`src/rtl/tmr_monitor_pkg.sv`:
```
// Shared types and arithmetic helpers for the TMR mismatch monitor.
package tmr_monitor_pkg;

    localparam int unsigned DEF_CNT_W = 16;
    // Widest counter and voter vector the helpers below support.
    localparam int unsigned CALC_W    = 32;
    localparam int unsigned POP_W     = 64;

    typedef enum logic {
        RUN     = 1'b0,
        CLR_ACK = 1'b1
    } clr_state_t;

    function automatic logic [7:0] popcount(input logic [POP_W-1:0] v);
        logic [7:0] c;
        c = '0;
        for (int unsigned i = 0; i < POP_W; i++) begin
            c = c + 8'(v[i]);
        end
        return c;
    endfunction

    // Add with saturation at max_val; one extra bit catches the carry.
    function automatic logic [CALC_W-1:0] sat_add(input logic [CALC_W-1:0] a,
                                                  input logic [CALC_W-1:0] b,
                                                  input logic [CALC_W-1:0] max_val);
        logic [CALC_W:0] sum;
        sum = {1'b0, a} + {1'b0, b};
        if (sum > {1'b0, max_val}) begin
            return max_val;
        end
        return sum[CALC_W-1:0];
    endfunction

endpackage

```
`src/rtl/tmr_sat_counter.sv`:
```
// Saturating event counter with synchronous clear; clear has priority over counting.
module tmr_sat_counter
    import tmr_monitor_pkg::*;
#(
    parameter int unsigned CNT_W = DEF_CNT_W,
    parameter int unsigned INC_W = 4
) (
    input  logic             clk_i,
    input  logic             rst_n_i,
    input  logic             clr_i,
    input  logic             en_i,
    input  logic [INC_W-1:0] inc_i,
    output logic [CNT_W-1:0] cnt_o
);

    localparam logic [CNT_W-1:0] CNT_MAX = '1;

    logic [CNT_W-1:0] cnt_d, cnt_q;

    always_comb begin
        cnt_d = cnt_q;
        if (clr_i) begin
            cnt_d = '0;
        end else if (en_i) begin
            cnt_d = CNT_W'(sat_add(CALC_W'(cnt_q), CALC_W'(inc_i), CALC_W'(CNT_MAX)));
        end
    end

    always_ff @(posedge clk_i) begin
        if (!rst_n_i) begin
            cnt_q <= '0;
        end else begin
            cnt_q <= cnt_d;
        end
    end

    assign cnt_o = cnt_q;

endmodule

```
`src/rtl/tmr_mismatch_monitor.sv`:
```
// Collects voter mismatch edges into counters, sticky flags, first-error capture
// and a level interrupt; cleared through a four-phase req/ack handshake.
module tmr_mismatch_monitor
    import tmr_monitor_pkg::*;
#(
    parameter  int unsigned N_VOTERS = 8,
    parameter  int unsigned CNT_W    = DEF_CNT_W,
    localparam int unsigned IDX_W    = $clog2(N_VOTERS)
) (
    input  logic                clk_i,
    input  logic                rst_n_i,
    input  logic [N_VOTERS-1:0] mismatch_i,
    input  logic [N_VOTERS-1:0] mismatch_2nd_i,
    input  logic                irq_en_i,
    input  logic                clr_req_i,
    output logic                clr_ack_o,
    output logic [CNT_W-1:0]    event_cnt_o,
    output logic [CNT_W-1:0]    chk_fault_cnt_o,
    output logic [N_VOTERS-1:0] sticky_o,
    output logic [IDX_W-1:0]    first_idx_o,
    output logic                first_vld_o,
    output logic                irq_o
);

    localparam int unsigned INC_W = $clog2(N_VOTERS + 1);

    logic [N_VOTERS-1:0] s1_m_q, s1_m2_q, s2_m_q, s2_m2_q;
    logic [N_VOTERS-1:0] ev, cf, hit;
    logic [N_VOTERS-1:0] sticky_d, sticky_q;
    logic [IDX_W-1:0]    low_idx, first_idx_d, first_idx_q;
    logic                first_vld_d, first_vld_q;
    logic                ack_d, ack_q, irq_d, irq_q;
    logic                do_clr, do_upd;
    logic [INC_W-1:0]    inc_ev, inc_cf;
    clr_state_t          state_d, state_q;

    // Rising edges of "any mismatch" and of primary/secondary disagreement.
    assign ev  = (s1_m_q | s1_m2_q) & ~(s2_m_q | s2_m2_q);
    assign cf  = (s1_m_q ^ s1_m2_q) & ~(s2_m_q ^ s2_m2_q);
    assign hit = ev | cf;

    assign do_clr = (state_q == RUN) &&  clr_req_i;
    assign do_upd = (state_q == RUN) && !clr_req_i;

    assign inc_ev = INC_W'(popcount(POP_W'(ev)));
    assign inc_cf = INC_W'(popcount(POP_W'(cf)));

    always_comb begin
        low_idx = '0;
        for (int i = N_VOTERS - 1; i >= 0; i--) begin
            if (hit[i]) begin
                low_idx = IDX_W'(i);
            end
        end
    end

    always_comb begin
        state_d     = state_q;
        ack_d       = ack_q;
        sticky_d    = sticky_q;
        first_idx_d = first_idx_q;
        first_vld_d = first_vld_q;
        irq_d       = irq_en_i & (|sticky_q);
        unique case (state_q)
            RUN: begin
                if (clr_req_i) begin
                    state_d     = CLR_ACK;
                    ack_d       = 1'b1;
                    sticky_d    = '0;
                    first_idx_d = '0;
                    first_vld_d = 1'b0;
                end else begin
                    sticky_d = sticky_q | hit;
                    if (!first_vld_q && (|hit)) begin
                        first_idx_d = low_idx;
                        first_vld_d = 1'b1;
                    end
                end
            end
            CLR_ACK: begin
                if (!clr_req_i) begin
                    state_d = RUN;
                    ack_d   = 1'b0;
                end
            end
            default: state_d = RUN;
        endcase
    end

    always_ff @(posedge clk_i) begin
        if (!rst_n_i) begin
            state_q     <= RUN;
            ack_q       <= 1'b0;
            sticky_q    <= '0;
            first_idx_q <= '0;
            first_vld_q <= 1'b0;
            irq_q       <= 1'b0;
            s1_m_q      <= '0;
            s1_m2_q     <= '0;
            s2_m_q      <= '0;
            s2_m2_q     <= '0;
        end else begin
            state_q     <= state_d;
            ack_q       <= ack_d;
            sticky_q    <= sticky_d;
            first_idx_q <= first_idx_d;
            first_vld_q <= first_vld_d;
            irq_q       <= irq_d;
            s1_m_q      <= mismatch_i;
            s1_m2_q     <= mismatch_2nd_i;
            s2_m_q      <= s1_m_q;
            s2_m2_q     <= s1_m2_q;
        end
    end

    tmr_sat_counter #(.CNT_W(CNT_W), .INC_W(INC_W)) u_ev_cnt (
        .clk_i   (clk_i),
        .rst_n_i (rst_n_i),
        .clr_i   (do_clr),
        .en_i    (do_upd),
        .inc_i   (inc_ev),
        .cnt_o   (event_cnt_o)
    );

    tmr_sat_counter #(.CNT_W(CNT_W), .INC_W(INC_W)) u_cf_cnt (
        .clk_i   (clk_i),
        .rst_n_i (rst_n_i),
        .clr_i   (do_clr),
        .en_i    (do_upd),
        .inc_i   (inc_cf),
        .cnt_o   (chk_fault_cnt_o)
    );

    assign clr_ack_o   = ack_q;
    assign sticky_o    = sticky_q;
    assign first_idx_o = first_idx_q;
    assign first_vld_o = first_vld_q;
    assign irq_o       = irq_q;

    a_inputs_known: assert property (@(posedge clk_i) disable iff (!rst_n_i)
        !$isunknown({mismatch_i, mismatch_2nd_i, irq_en_i, clr_req_i}));

endmodule

```
`config.mk`:
```
export PLATFORM = asap7
export DESIGN_NAME = tmr_mismatch_monitor
export DESIGN_NICKNAME = d
export VERILOG_FILES = /design/src/rtl/tmr_monitor_pkg.sv /design/src/rtl/tmr_sat_counter.sv /design/src/rtl/tmr_mismatch_monitor.sv
export SDC_FILE = /design/constraint.sdc
export NUM_CORES = 1
export LEC_CHECK = 0
export BUFFER_PORTS_ARGS = -buffer_cell BUFx2_ASAP7_75t_R
export CORE_MARGIN = 0.75
export CORE_UTILIZATION = 40
export CORNER = BC
export DETAILED_ROUTE_END_ITERATION = 8
export PLACE_DENSITY_LB_ADDON = 0.15
export SYNTH_ARGS = -nofsm -noshare
export SYNTH_HDL_FRONTEND = slang
export SYNTH_SLANG_ARGS = --single-unit
```
`constraint.sdc`:
```
# times in ps, capacitances in fF
create_clock -name clk_i -period 865 [get_ports clk_i]
set_clock_uncertainty 5 [all_clocks]
set_input_delay 86.5 -clock clk_i [delete_from_list [all_inputs] [get_ports clk_i]]
set_output_delay 86.5 -clock clk_i [all_outputs]
set_load 5 [all_outputs]
```
==> qor.yml, run 1 <==
layout:
  antenna_cells: 0
  final_layout_size_suffix_gt1_share_pct: 42.1
  areaGrowthSynthToFinish_pct: 13.1
  finalNetCount: 545
  fillerInstances: 762
  fin_area_um2: 66.7
  fin_util_pct: 46.4
  final_cell_mix: "DFFHQNx1 (79), BUFx2 (67), INVx1 (61)"
  final_common_cell: "DFFHQNx1"
  layoutNonFillerInstCount: 608
clock_tree:
  h-tree-depth: 3
  cts_setup_buffers: 0
  cts-root-buf: "BUFx4"
  cts_tree: "done"
  numCtsBuffers: 9
  clock_sinks: 79
  cts_buffer_depth: 2
  clkLatencyLatePin_ps: 48
  clkTransAtPathRegs_ps: 18
  cts-resized-gates: 0
  ctsHoldBuffers: 0
timing:
  slew_viol_final: 0
  worstMarginPinSlew_ps: 133
  tns_ps: 0
  period_minus_slack_ps: 543
  relSlewSlack_pct: 58.4
  period_share_pct: 62.8
  clock.fmax_mhz: 1840
  finalHoldViolations: 0
  rsz0062_at_grt: "false"
  setup_violations: 0
  fin_hold_ws_ps: 34.2
pwr:
  leakagePower_uw: 0.0424
  p_sw_uw: 111
  netSwitchingFraction_pct: 31.4
  seq_power_share_pct: 43.5
  p_per_area_nw_per_um2: 5290
  irDropWorstVdd_mv: 0.967
  internal_power_uw: 242
  combPwrFrac_pct: 31.1
  p_clk_share_pct: 25.4
floorplanning:
  initial_core_util_pct: 41.0
  fp.dieW_um: 13.6
  io_pins: 66
  core_um2: 144
  num_rows: 44
  die_h_um: 13.6
  dieArea_um2: 186
routing:
  wl_m4_um: 72
  drtPass1Iterations: 3
  vias: 3924
  drt_iter0_markers: 79
  m2Wirelength_um: 461
  ant_nets: 0
  routed_wl_um: 1050
  vias_per_cell: 6.45
  wl_per_cell_um: 1.73
  wl_m3_um: 483
  drc: 0
yosys:
  synth_cell_type_count: 34
  ys_seq_elements: 79
  yosys_warnings: 1
  syn-instance-count: 454
  syn_nets: 484
  ys_seq_area_share_pct: 39.1
  synth_area_leaders: "DFFHQNx1 (39%), AND2x2 (6.5%), OA21x2 (6.4%), XNOR2x2 (5.2%), INVx1 (4.5%)"
  synth_area_um2: 59.0
  synth_top_area_cell: "DFFHQNx1"
  synth_area_per_cell_um2: 0.130
  synth_top_area_share_pct: 39.1
placed_design:
  gp_congestion: 0.550
  dpl.hpwl_um: 811
  dp.cells: 592
  port_buffers: 65
  place_area_um2: 65.0
hold_path:
  hold_depth: 1
  hold-path-endpoint: "u_ev_cnt.cnt_o[15]"
  hold_path_class: "flop to flop"
  min-delay-start: "u_ev_cnt.cnt_o[15]"
worst_setup_path:
  critPathSlowestCell: "FAx1"
  end_kind: "flop"
  slowest_delay_ps: 71
  critPathLaunchType: "flop"
  r2r-start: "s1_m_q[1]"
  cp_common_cell: "FAx1"
  path_buf_inv: 1
  critical_path_depth: 14
  cp_max_fo: 7
  cp_top_family: "adder cells"
  r2r_end: "u_cf_cnt.cnt_o[15]"
  rrSetupSlack_ps: 322
  reg2regPathDepth: 14
  path_cells: "XOR2x2, OA21x2, FAx1, FAx1, FAx1, INVx1, FAx1, AND2x2, AO21x1, OA211x2, OA221x2, OR5x1, OR3x1, AOI21x1"
  cp.required_ps: 895
  crit_arrival_ps: 574
  crit_type: "flop to flop"
global_routing:
  grt_pass1_vias: 3726
  grt_use_total_pct: 7.37
  grt_overflow: 0
  grt_pass1_wl_um: 1700
  grt_max_degree: 33
run_status:
  status: "finished clean"
job:
  drv_cap: 0
-- logic make-up (layout without fill, tap and decap cells) --
kind of cell,Yosys count,in the layout,synth area share (%)
and+or+nand+nor,162,162,24.9
AOI/OAI and AO/OA,89,89,16.4
DFF,79,79,39.1
buffers and inverters,79,145,7.05
xor gates and xnor gates,27,27,7.34
adders and majority gates,18,18,5.24
-- per-stage QoR --
| step | power, µW | setup WS (ps) |
|---|---|---|
| 2_1_floorplan | 256 | 363 |
| 4_1_cts | 356 | 320 |
| 5_1_grt | 364 | 299 |
| 6_report | 353 | 322 |
| 3_5_place_dp | 269 | 325 |
| 3_3_place_gp | 268 | 326 |
-- worst max path at each step --
stage	startpoint	end	slack [ps]
floorplan	s1_m_q[1]	u_cf_cnt.cnt_o[15]	363
global placement	s1_m_q[1]	u_cf_cnt.cnt_o[11]	326
detailed placement	s1_m_q[1]	u_cf_cnt.cnt_o[15]	325
CTS	s1_m_q[1]	u_cf_cnt.cnt_o[15]	320
global route	s1_m_q[1]	u_cf_cnt.cnt_o[15]	299
finish	s1_m_q[1]	u_cf_cnt.cnt_o[15]	322
-- flip-flops by register name, summed over array words and instances (netlist names), 3 cells and up --
name and count:
sticky_o 8, s1_m_q 8, s1_m2_q 8, s2_m_q 8, s2_m2_q 8, first_idx_o 3
u_ev_cnt.cnt_o 16, u_cf_cnt.cnt_o 16
-- cells in the mapped netlist (all sizes together) --
cell type	n
OR2	7
AND2	44
AO22	1
AOI211	1
XOR2	8
AOI21	7
NOR3	1
DFFHQN	79
AO221	4
INV	64
MAJ	8
AO21	18
NOR2	29
OAI21	9
OA221	1
AO32	1
XNOR2	19
OA211	9
BUF	15
OR4	14
OR5	7
AND5	1
OR3	28
OA21	37
NAND2	18
AOI22	1
FA	10
AND3	13
-- worst register-to-register path: stages, from the launching register on --
cell	delay [ps]
DFFHQNx1	50
XOR2x2	31
OA21x2	18
FAx1	72
FAx1	65
FAx1	66
INVx1	15
FAx1	32
AND2x2	27
AO21x1	14
OA211x2	26
OA221x2	35
OR5x1	43
OR3x1	24
AOI21x1	9
-- routing by layer --
layer	vias to the layer above	global-route usage, %	share of wire [%]
M1	1603	-	-
M2	2137	17.0	44
M3	150	14.2	46
M4	34	2.02	6.8
M5	0	2.85	3.2
M6	0	0	0
M7	-	0	0
-- layout make-up --
type                            instances  area (µm²)  area share [%]
Multi-Input combinational cell        296        31.8            47.7
Sequential cell                        79        23.0            34.5
Timing Repair Buffer                   65        4.74            7.10
Inverter                               64        2.90            4.35
Tap cell                               88        2.57            3.85
Clock buffer                           14        1.53            2.30
Clock inverter                          2       0.146           0.219
-- power groups by stage --
stage / combinational (µW) / clock, µW / sequential [µW]
3_3_place_gp: 109 / 0 / 159
3_5_place_dp: 110 / 0 / 159
6_report: 110 / 89.7 / 154
5_1_grt: 115 / 95.4 / 154
4_1_cts: 110 / 91.7 / 154
2_1_floorplan: 101 / 0 / 156
Note: power is estimated with default switching activity, not from simulation.
==> run 2: changes to the inputs <==
--- a/config.mk
+++ b/config.mk
@@ -5,6 +5,7 @@
 export SDC_FILE = /design/constraint.sdc
 export NUM_CORES = 1
 export LEC_CHECK = 0
+export ABC_AREA = 1
 export BUFFER_PORTS_ARGS = -buffer_cell BUFx2_ASAP7_75t_R
 export CORE_MARGIN = 0.75
 export CORE_UTILIZATION = 40
==> constraint.sdc (replaced) <==
# times in ps, capacitances in fF
create_clock -name clk_i -period 530 [get_ports clk_i]
set_clock_uncertainty 5 [all_clocks]
set_input_delay 53 -clock clk_i [delete_from_list [all_inputs] [get_ports clk_i]]
set_output_delay 53 -clock clk_i [all_outputs]
set_load 5 [all_outputs]
==> qor.yml, run 2 <==
timing:
  rsz0062_at_grt: "false"  # unchanged
  relSlewSlack_pct: 40.0  # was 58.4%
  period_share_pct: 92.4  # was 62.8%
  clock.fmax_mhz: 2040  # was 1840 MHz
  worstMarginPinSlew_ps: 192  # was 133 ps
  slew_viol_final: 0  # unchanged
  setup_violations: 0  # unchanged
  period_minus_slack_ps: 490  # was 543 ps
  finalHoldViolations: 0  # unchanged
  tns_ps: 0  # unchanged
worst_setup_path:
  end_kind: "flop"  # unchanged
  critPathSlowestCell: "FAx1"  # unchanged
  cp_max_fo: 8  # was 7
  critPathCapture: "u_cf_cnt.cnt_o[8]"  # was u_cf_cnt.cnt_o[15]
  reg2regPathDepth: 15  # was 14
  r2r-start: "s2_m2_q[1]"  # was s1_m_q[1]
  critical_path_depth: 15  # was 14
  critPathLaunchType: "flop"  # unchanged
  r2r_end: "u_cf_cnt.cnt_o[8]"  # was u_cf_cnt.cnt_o[15]
  rrSetupSlack_ps: 40  # was 322 ps
  slowest_delay_ps: 68  # was 71 ps
  cp.required_ps: 561  # was 895 ps
  crit_type: "flop to flop"  # unchanged
  cp_common_cell: "FAx1"  # unchanged
  cp_top_family: "adder cells"  # unchanged
  path_cells: "AND2x2, OA21x2, OA21x2, FAx1, FAx1, FAx1, INVx1, FAx1, FAx1, OAI21x1, AOI21x1, NAND3x2, NOR3x2, NOR2x1, AOI21x1"  # was XOR2x2, OA21x2, FAx1, FAx1, FAx1, INVx1, FAx1, AND2x2, AO21x1, OA211x2, OA221x2, OR5x1, OR3x1, AOI21x1
  path_buf_inv: 1  # unchanged
  startpoint: "s2_m2_q[1]"  # was s1_m_q[1]
  crit_arrival_ps: 520  # was 574 ps
placed_design:
  gp_congestion: 0.541  # was 0.550
  port_buffers: 65  # unchanged
  dpl.hpwl_um: 876  # was 811 µm
  dp.cells: 654  # was 592
yosys:
  syn-instance-count: 505  # was 454
  synth_flop_cell: "DFFHQNx1"  # unchanged
  synth_top_area_cell: "DFFHQNx1"  # unchanged
  synth_common_cells: "DFFHQNx1 (79), INVx1 (74), NOR2x1 (58)"  # was DFFHQNx1 (79), INVx1 (61), AND2x2 (44)
  synth_area_per_cell_um2: 0.127  # was 0.130 µm²
  synth_area_um2: 64.4  # was 59.0 µm²
  synthArstFlopShare_pct: 0  # unchanged
  ys_seq_area_share_pct: 35.8  # was 39.1%
  synth_top_area_share_pct: 35.8  # was 39.1%
  yosys_warnings: 1  # unchanged
  syn_nets: 535  # was 484
  synth_cell_type_count: 31  # was 34
  synth_area_leaders: "DFFHQNx1 (36%), NOR2x1 (7.9%), AOI21x1 (7.1%), AND2x2 (5.8%), INVx1 (5.0%)"  # was DFFHQNx1 (39%), AND2x2 (6.5%), OA21x2 (6.4%), XNOR2x2 (5.2%), INVx1 (4.5%)
  yosysMostFrequentCell: "DFFHQNx1"  # unchanged
  ys_seq_elements: 79  # unchanged
floorplanning:
  fp.dieW_um: 14.2  # was 13.6 µm
  num_rows: 46  # was 44
  io_pins: 66  # unchanged
  core_um2: 157  # was 144 µm²
  die_h_um: 14.2  # was 13.6 µm
  dieArea_um2: 201  # was 186 µm²
  initial_core_util_pct: 41.0  # about the same
layout:
  antenna_cells: 0  # unchanged
  final_cell_mix: "DFFHQNx1 (79), INVx1 (74), BUFx2 (67)"  # was DFFHQNx1 (79), BUFx2 (67), INVx1 (61)
  areaGrowthSynthToFinish_pct: 13.3  # was 13.1%
  finalNetCount: 603  # was 545
  fillerInstances: 832  # was 762
  layoutNonFillerInstCount: 670  # was 608
  final_common_cell: "DFFHQNx1"  # unchanged
  final_layout_size_suffix_gt1_share_pct: 34.8  # was 42.1%
  fin_util_pct: 46.4  # about the same
global_routing:
  grt_max_degree: 23  # was 33
  grt_use_total_pct: 7.19  # was 7.37%
  grt_pass1_wl_um: 1810  # was 1700 µm
  grt_pass1_vias: 4019  # was 3726
  grt_overflow: 0  # unchanged
routing:
  wl_per_cell_um: 1.61  # was 1.73 µm
  drtPass1Iterations: 3  # unchanged
  vias: 4064  # was 3924
  drc: 0  # unchanged
  routed_wl_um: 1080  # was 1050 µm
  vias_per_cell: 6.07  # was 6.45
  drt_iter0_markers: 74  # was 79
  ant_nets: 0  # unchanged
pwr:
  p_per_area_nw_per_um2: 7740  # was 5290 nW/µm²
  leakagePower_uw: 0.0457  # was 0.0424 µW
  irDropWorstVdd_mv: 1.93  # was 0.967 mV
clock_tree:
  h-tree-depth: 3  # unchanged
  cts-root-buf: "BUFx4"  # unchanged
  cts_tree: "done"  # unchanged
  cts_setup_buffers: 0  # unchanged
  clkTransAtPathRegs_ps: 18  # about the same
  clock_sinks: 79  # unchanged
  cts_buffer_depth: 2  # unchanged
  cts-resized-gates: 0  # unchanged
  numCtsBuffers: 9  # unchanged
  ctsHoldBuffers: 0  # unchanged
  clkLatencyLatePin_ps: 48  # about the same
run_status:
  status: "finished clean"  # unchanged
job:
  drv_cap: 0  # unchanged
hold_path:
  hold_path_class: "primary input to flop"  # was flop to flop
  hold_depth: 2  # was 1
run 2: cell types whose count changed after synthesis, sizes merged, moves of 10 or more:
cell   delta
OR4      -12
XOR2     +10
INV      +16
OA21     -16
AND3     +12
OR3      -28
NAND2    +20
NOR2     +38
NAND3    +13
AOI21    +32
run 2: area by class of cell:
cell class	count	area, µm²	area share [%]
Tap cell	92	2.68	3.68
Multi-Input combinational cell	337	37.1	50.9
Sequential cell	79	23.0	31.6
Inverter	80	3.60	4.94
Clock inverter	2	0.146	0.200
Clock buffer	14	1.53	2.10
Timing Repair Buffer	66	4.83	6.62
run 2: cell families after synthesis:
kind of cell	count (synthesis)	synth area share (%)
buf+inv	89	6.62
xor+xnor	28	7.05
fa+ha+maj	10	3.17
simple gates	204	31.0
compound gates	95	16.3
flops	79	35.8
run 2: where the power goes:
group | internal, µW | switching (µW)
Combinational | 74.7 | 97.4
Clock | 68.9 | 77.4
Sequential | 236 | 9.89
run 2: worst register-to-register path, stage by stage, from the launching register on:
cell and delay, ps:
DFFHQNx1 40, AND2x2 20, OA21x2 16, OA21x2 16, FAx1 69, FAx1 66
FAx1 63, INVx1 15, FAx1 28, FAx1 36, OAI21x1 16, AOI21x1 20
NAND3x2 19, NOR3x2 24, NOR2x1 17, AOI21x1 10
run 2: stage by stage:
stage | hold slack [ps] | total power (µW) | cell area, µm² | setup WS [ps]
2_1_floorplan | 30.4 | 406 | 64.4 | 67.7
3_3_place_gp | 31.4 | 426 | 71.2 | 50.2
3_5_place_dp | 31.6 | 427 | 71.2 | 39.4
4_1_cts | 7.96 | 568 | 72.9 | 36.1
5_1_grt | 6.16 | 583 | 72.9 | 12.8
6_report | 9.09 | 564 | 72.9 | 40.4
run 2: routing by layer:
metal	wire, µm	share of wire, %	up-vias	track usage (%)
M6	0	0	0	0
M7	0	0	-	0
M4	60	5.6	45	1.87
M5	45	4.2	0	2.99
M1	-	-	1697	-
M2	455	42	2179	15.7
M3	520	48	143	14.5
run 2: worst min path at each step:
stage / to / start / slack [ps]
3_5_place_dp: u_ev_cnt.cnt_o[15] / u_ev_cnt.cnt_o[15] / 32
4_1_cts: irq_o / irq_en_i / 8
6_report: s1_m2_q[0] / mismatch_2nd_i[0] / 9
3_3_place_gp: u_ev_cnt.cnt_o[15] / u_ev_cnt.cnt_o[15] / 31
5_1_grt: irq_o / irq_en_i / 6
2_1_floorplan: u_ev_cnt.cnt_o[15] / u_ev_cnt.cnt_o[15] / 30
==> run 3: changes to the inputs <==
==> constraint.sdc (replaced) <==
# times in ps, capacitances in fF
create_clock -name clk_i -period 460 [get_ports clk_i]
set_clock_uncertainty 5 [all_clocks]
set_input_delay 46 -clock clk_i [delete_from_list [all_inputs] [get_ports clk_i]]
set_output_delay 46 -clock clk_i [all_outputs]
set_load 5 [all_outputs]
==> qor.yml, run 3 (synthesis results as in run 2) <==
global_routing:
  grt_pass1_vias: 4097  # was 4019
  grt_use_total_pct: 7.18  # was 7.19%
  grt_pass1_wl_um: 1810  # about the same
  grt_overflow: 0  # unchanged
  grt_max_degree: 23  # unchanged
pwr:
  combPwrFrac_pct: 32.1  # was 30.5%
  p_sw_uw: 214  # was 185 µW
  p_per_area_nw_per_um2: 8680  # was 7740 nW/µm²
  power_uw: 656  # was 564 µW
  irDropWorstVdd_mv: 1.95  # was 1.93 mV
  internal_power_uw: 442  # was 380 µW
  leakagePower_uw: 0.0484  # was 0.0457 µW
  p_clk_share_pct: 24.7  # was 25.9%
  netSwitchingFraction_pct: 32.7  # about the same
  seq_power_share_pct: 43.2  # was 43.6%
routing:
  drc: 0  # unchanged
  vias: 4192  # was 4064
  drtPass1Iterations: 4  # was 3
  m2Wirelength_um: 452  # was 455 µm
  routed_wl_um: 1080  # unchanged
  drt_iter0_markers: 76  # was 74
  wl_per_cell_um: 1.54  # was 1.61 µm
  wl_m4_um: 60  # unchanged
  vias_per_cell: 5.98  # was 6.07
  ant_nets: 0  # unchanged
  wl_m3_um: 528  # was 520 µm
clock_tree:
  h-tree-depth: 3  # unchanged
  numCtsBuffers: 9  # unchanged
  cts_tree: "done"  # unchanged
  clkTransAtPathRegs_ps: 17  # was 18 ps
  clkLatencyLatePin_ps: 48  # about the same
  cts-resized-gates: 0  # unchanged
  clock_sinks: 79  # unchanged
  cts_buffer_depth: 2  # unchanged
  cts-root-buf: "BUFx4"  # unchanged
placed_design:
  gp_congestion: 0.536  # was 0.541
  dpl.hpwl_um: 872  # was 876 µm
  port_buffers: 65  # unchanged
  place_ws_ps: -13.9  # was 39.4 ps
worst_setup_path:
  reg2regPathDepth: 16  # was 15
  cp_max_fo: 3  # was 8
  r2r-start: "s1_m_q[3]"  # was s2_m2_q[1]
  startpoint: "s1_m_q[3]"  # was s2_m2_q[1]
  crit_arrival_ps: 473  # was 520 ps
  end_kind: "flop"  # unchanged
  r2r_end: "u_ev_cnt.cnt_o[14]"  # was u_cf_cnt.cnt_o[8]
  cp.required_ps: 496  # was 561 ps
  critPathLaunchType: "flop"  # unchanged
  rrSetupSlack_ps: 22  # was 40 ps
  crit_type: "flop to flop"  # unchanged
  critPathCapture: "u_ev_cnt.cnt_o[14]"  # was u_cf_cnt.cnt_o[8]
layout:
  antenna_cells: 0  # unchanged
  final_cell_mix: "DFFHQNx1 (79), BUFx2 (77), INVx1 (74)"  # was DFFHQNx1 (79), INVx1 (74), BUFx2 (67)
  finalNetCount: 634  # was 603
  multiInputGateArea_um2: 37.1  # unchanged
  areaGrowthSynthToFinish_pct: 17.4  # was 13.3%
  final_common_cell: "DFFHQNx1"  # unchanged
  fillerInstances: 849  # was 832
  final_layout_size_suffix_gt1_share_pct: 38.1  # was 34.8%
  register_area_um2: 23.0  # unchanged
floorplanning:
  initial_core_util_pct: 41.0  # unchanged
  fp.dieW_um: 14.2  # unchanged
  core_um2: 157  # unchanged
  num_rows: 46  # unchanged
  dieArea_um2: 201  # unchanged
  io_pins: 66  # unchanged
  die_h_um: 14.2  # unchanged
timing:
  setup_violations: 0  # unchanged
  setup_ws_ps: 22.2  # was 40.4 ps
  finalHoldViolations: 0  # unchanged
  clock.fmax_mhz: 2280  # was 2040 MHz
  worstMarginPinSlew_ps: 153  # was 192 ps
  rsz0062_at_grt: "false"  # unchanged
  period_minus_slack_ps: 438  # was 490 ps
  period_share_pct: 95.2  # was 92.4%
  relSlewSlack_pct: 52.1  # was 40.0%
  slew_viol_final: 0  # unchanged
job:
  drv_cap: 0  # unchanged
hold_path:
  hold_path_class: "primary input to flop"  # unchanged
run_status:
  status: "finished clean"  # unchanged
run 3: cell types whose count changed in the layout (fill, tap and decap cells not counted):
cell | before | now
BUFx3 | 1 | 18
BUFx12 | 1 | 0
BUFx6f | 0 | 3
BUFx2 | 67 | 77
BUFx4f | 2 | 4
run 3: layout make-up:
class | count | share of cell area, %
clock buffers | 14 | 1.93
inverters | 80 | 4.77
multi-input cells | 337 | 49.1
clock inverters | 2 | 0.193
repair buffers | 97 | 10.0
well taps | 92 | 3.55
flip-flops and latches | 79 | 30.5
run 3: worst min path at each step:
| stage | cells after the start | to | slack, ps | start |
|---|---|---|---|---|
| 6_report | 2 | s1_m2_q[0] | 4 | mismatch_2nd_i[0] |
| 2_1_floorplan | 1 | u_ev_cnt.cnt_o[15] | 30 | u_ev_cnt.cnt_o[15] |
| 3_5_place_dp | 1 | u_ev_cnt.cnt_o[15] | 32 | u_ev_cnt.cnt_o[15] |
| 5_1_grt | 2 | s1_m2_q[0] | 0.1 | mismatch_2nd_i[0] |
| 3_3_place_gp | 1 | u_ev_cnt.cnt_o[15] | 31 | u_ev_cnt.cnt_o[15] |
| 4_1_cts | 2 | s1_m2_q[7] | 2 | mismatch_2nd_i[7] |
run 3: timing repair:
action                     4_1_cts  5_1_grt
setup buffers                    1        2
hold endpoints to repair         1       10
pin swaps                        1        4
hold buffers                     1       10
setup endpoints to repair       16       29
run 3: routing by layer:
layer,GRT usage [%],vias to the layer above,part of all wire [%]
M7,0,-,0
M6,0,0,0
M5,2.97,0,3.6
M4,2.09,42,5.6
M3,14.5,143,49
M2,15.5,2249,42
M1,-,1758,-
run 3: critical path: stages (launching register included):
cell and delay, ps:
DFFHQNx1 46, NAND2x1 12, AND2x2 19, FAx1 53, FAx1 48, BUFx3 19, FAx1 52, INVx1 13
FAx1 29, FAx1 25, INVx1 15, AOI21x1 15, OAI21x1 12, NOR2x1 17, NAND2x1 10, XOR2x2 24
OA21x2 15
run 3: power groups by stage:
stage	registers, µW	clock network [µW]	logic (µW)
6_report	283	162	211
5_1_grt	284	174	222
3_3_place_gp	292	0	207
3_5_place_dp	293	0	209
2_1_floorplan	291	0	176
4_1_cts	283	166	211
run 3: through the flow:
step | area, µm² | TNS (ps) | cells | utilization [%] | hold WS (ps)
after detailed placement | 72.9 | -164 | 671 | 46.4 | 31.5
after floorplan | 64.4 | 0 | 505 | - | 30.4
after global routing | 75.5 | 0 | 701 | 48.1 | 0.131
after CTS | 74.6 | 0 | 689 | 47.6 | 1.53
final | 75.5 | 0 | 701 | 48.1 | 3.74
after global placement | 72.9 | -46.4 | 671 | 46.4 | 31.0
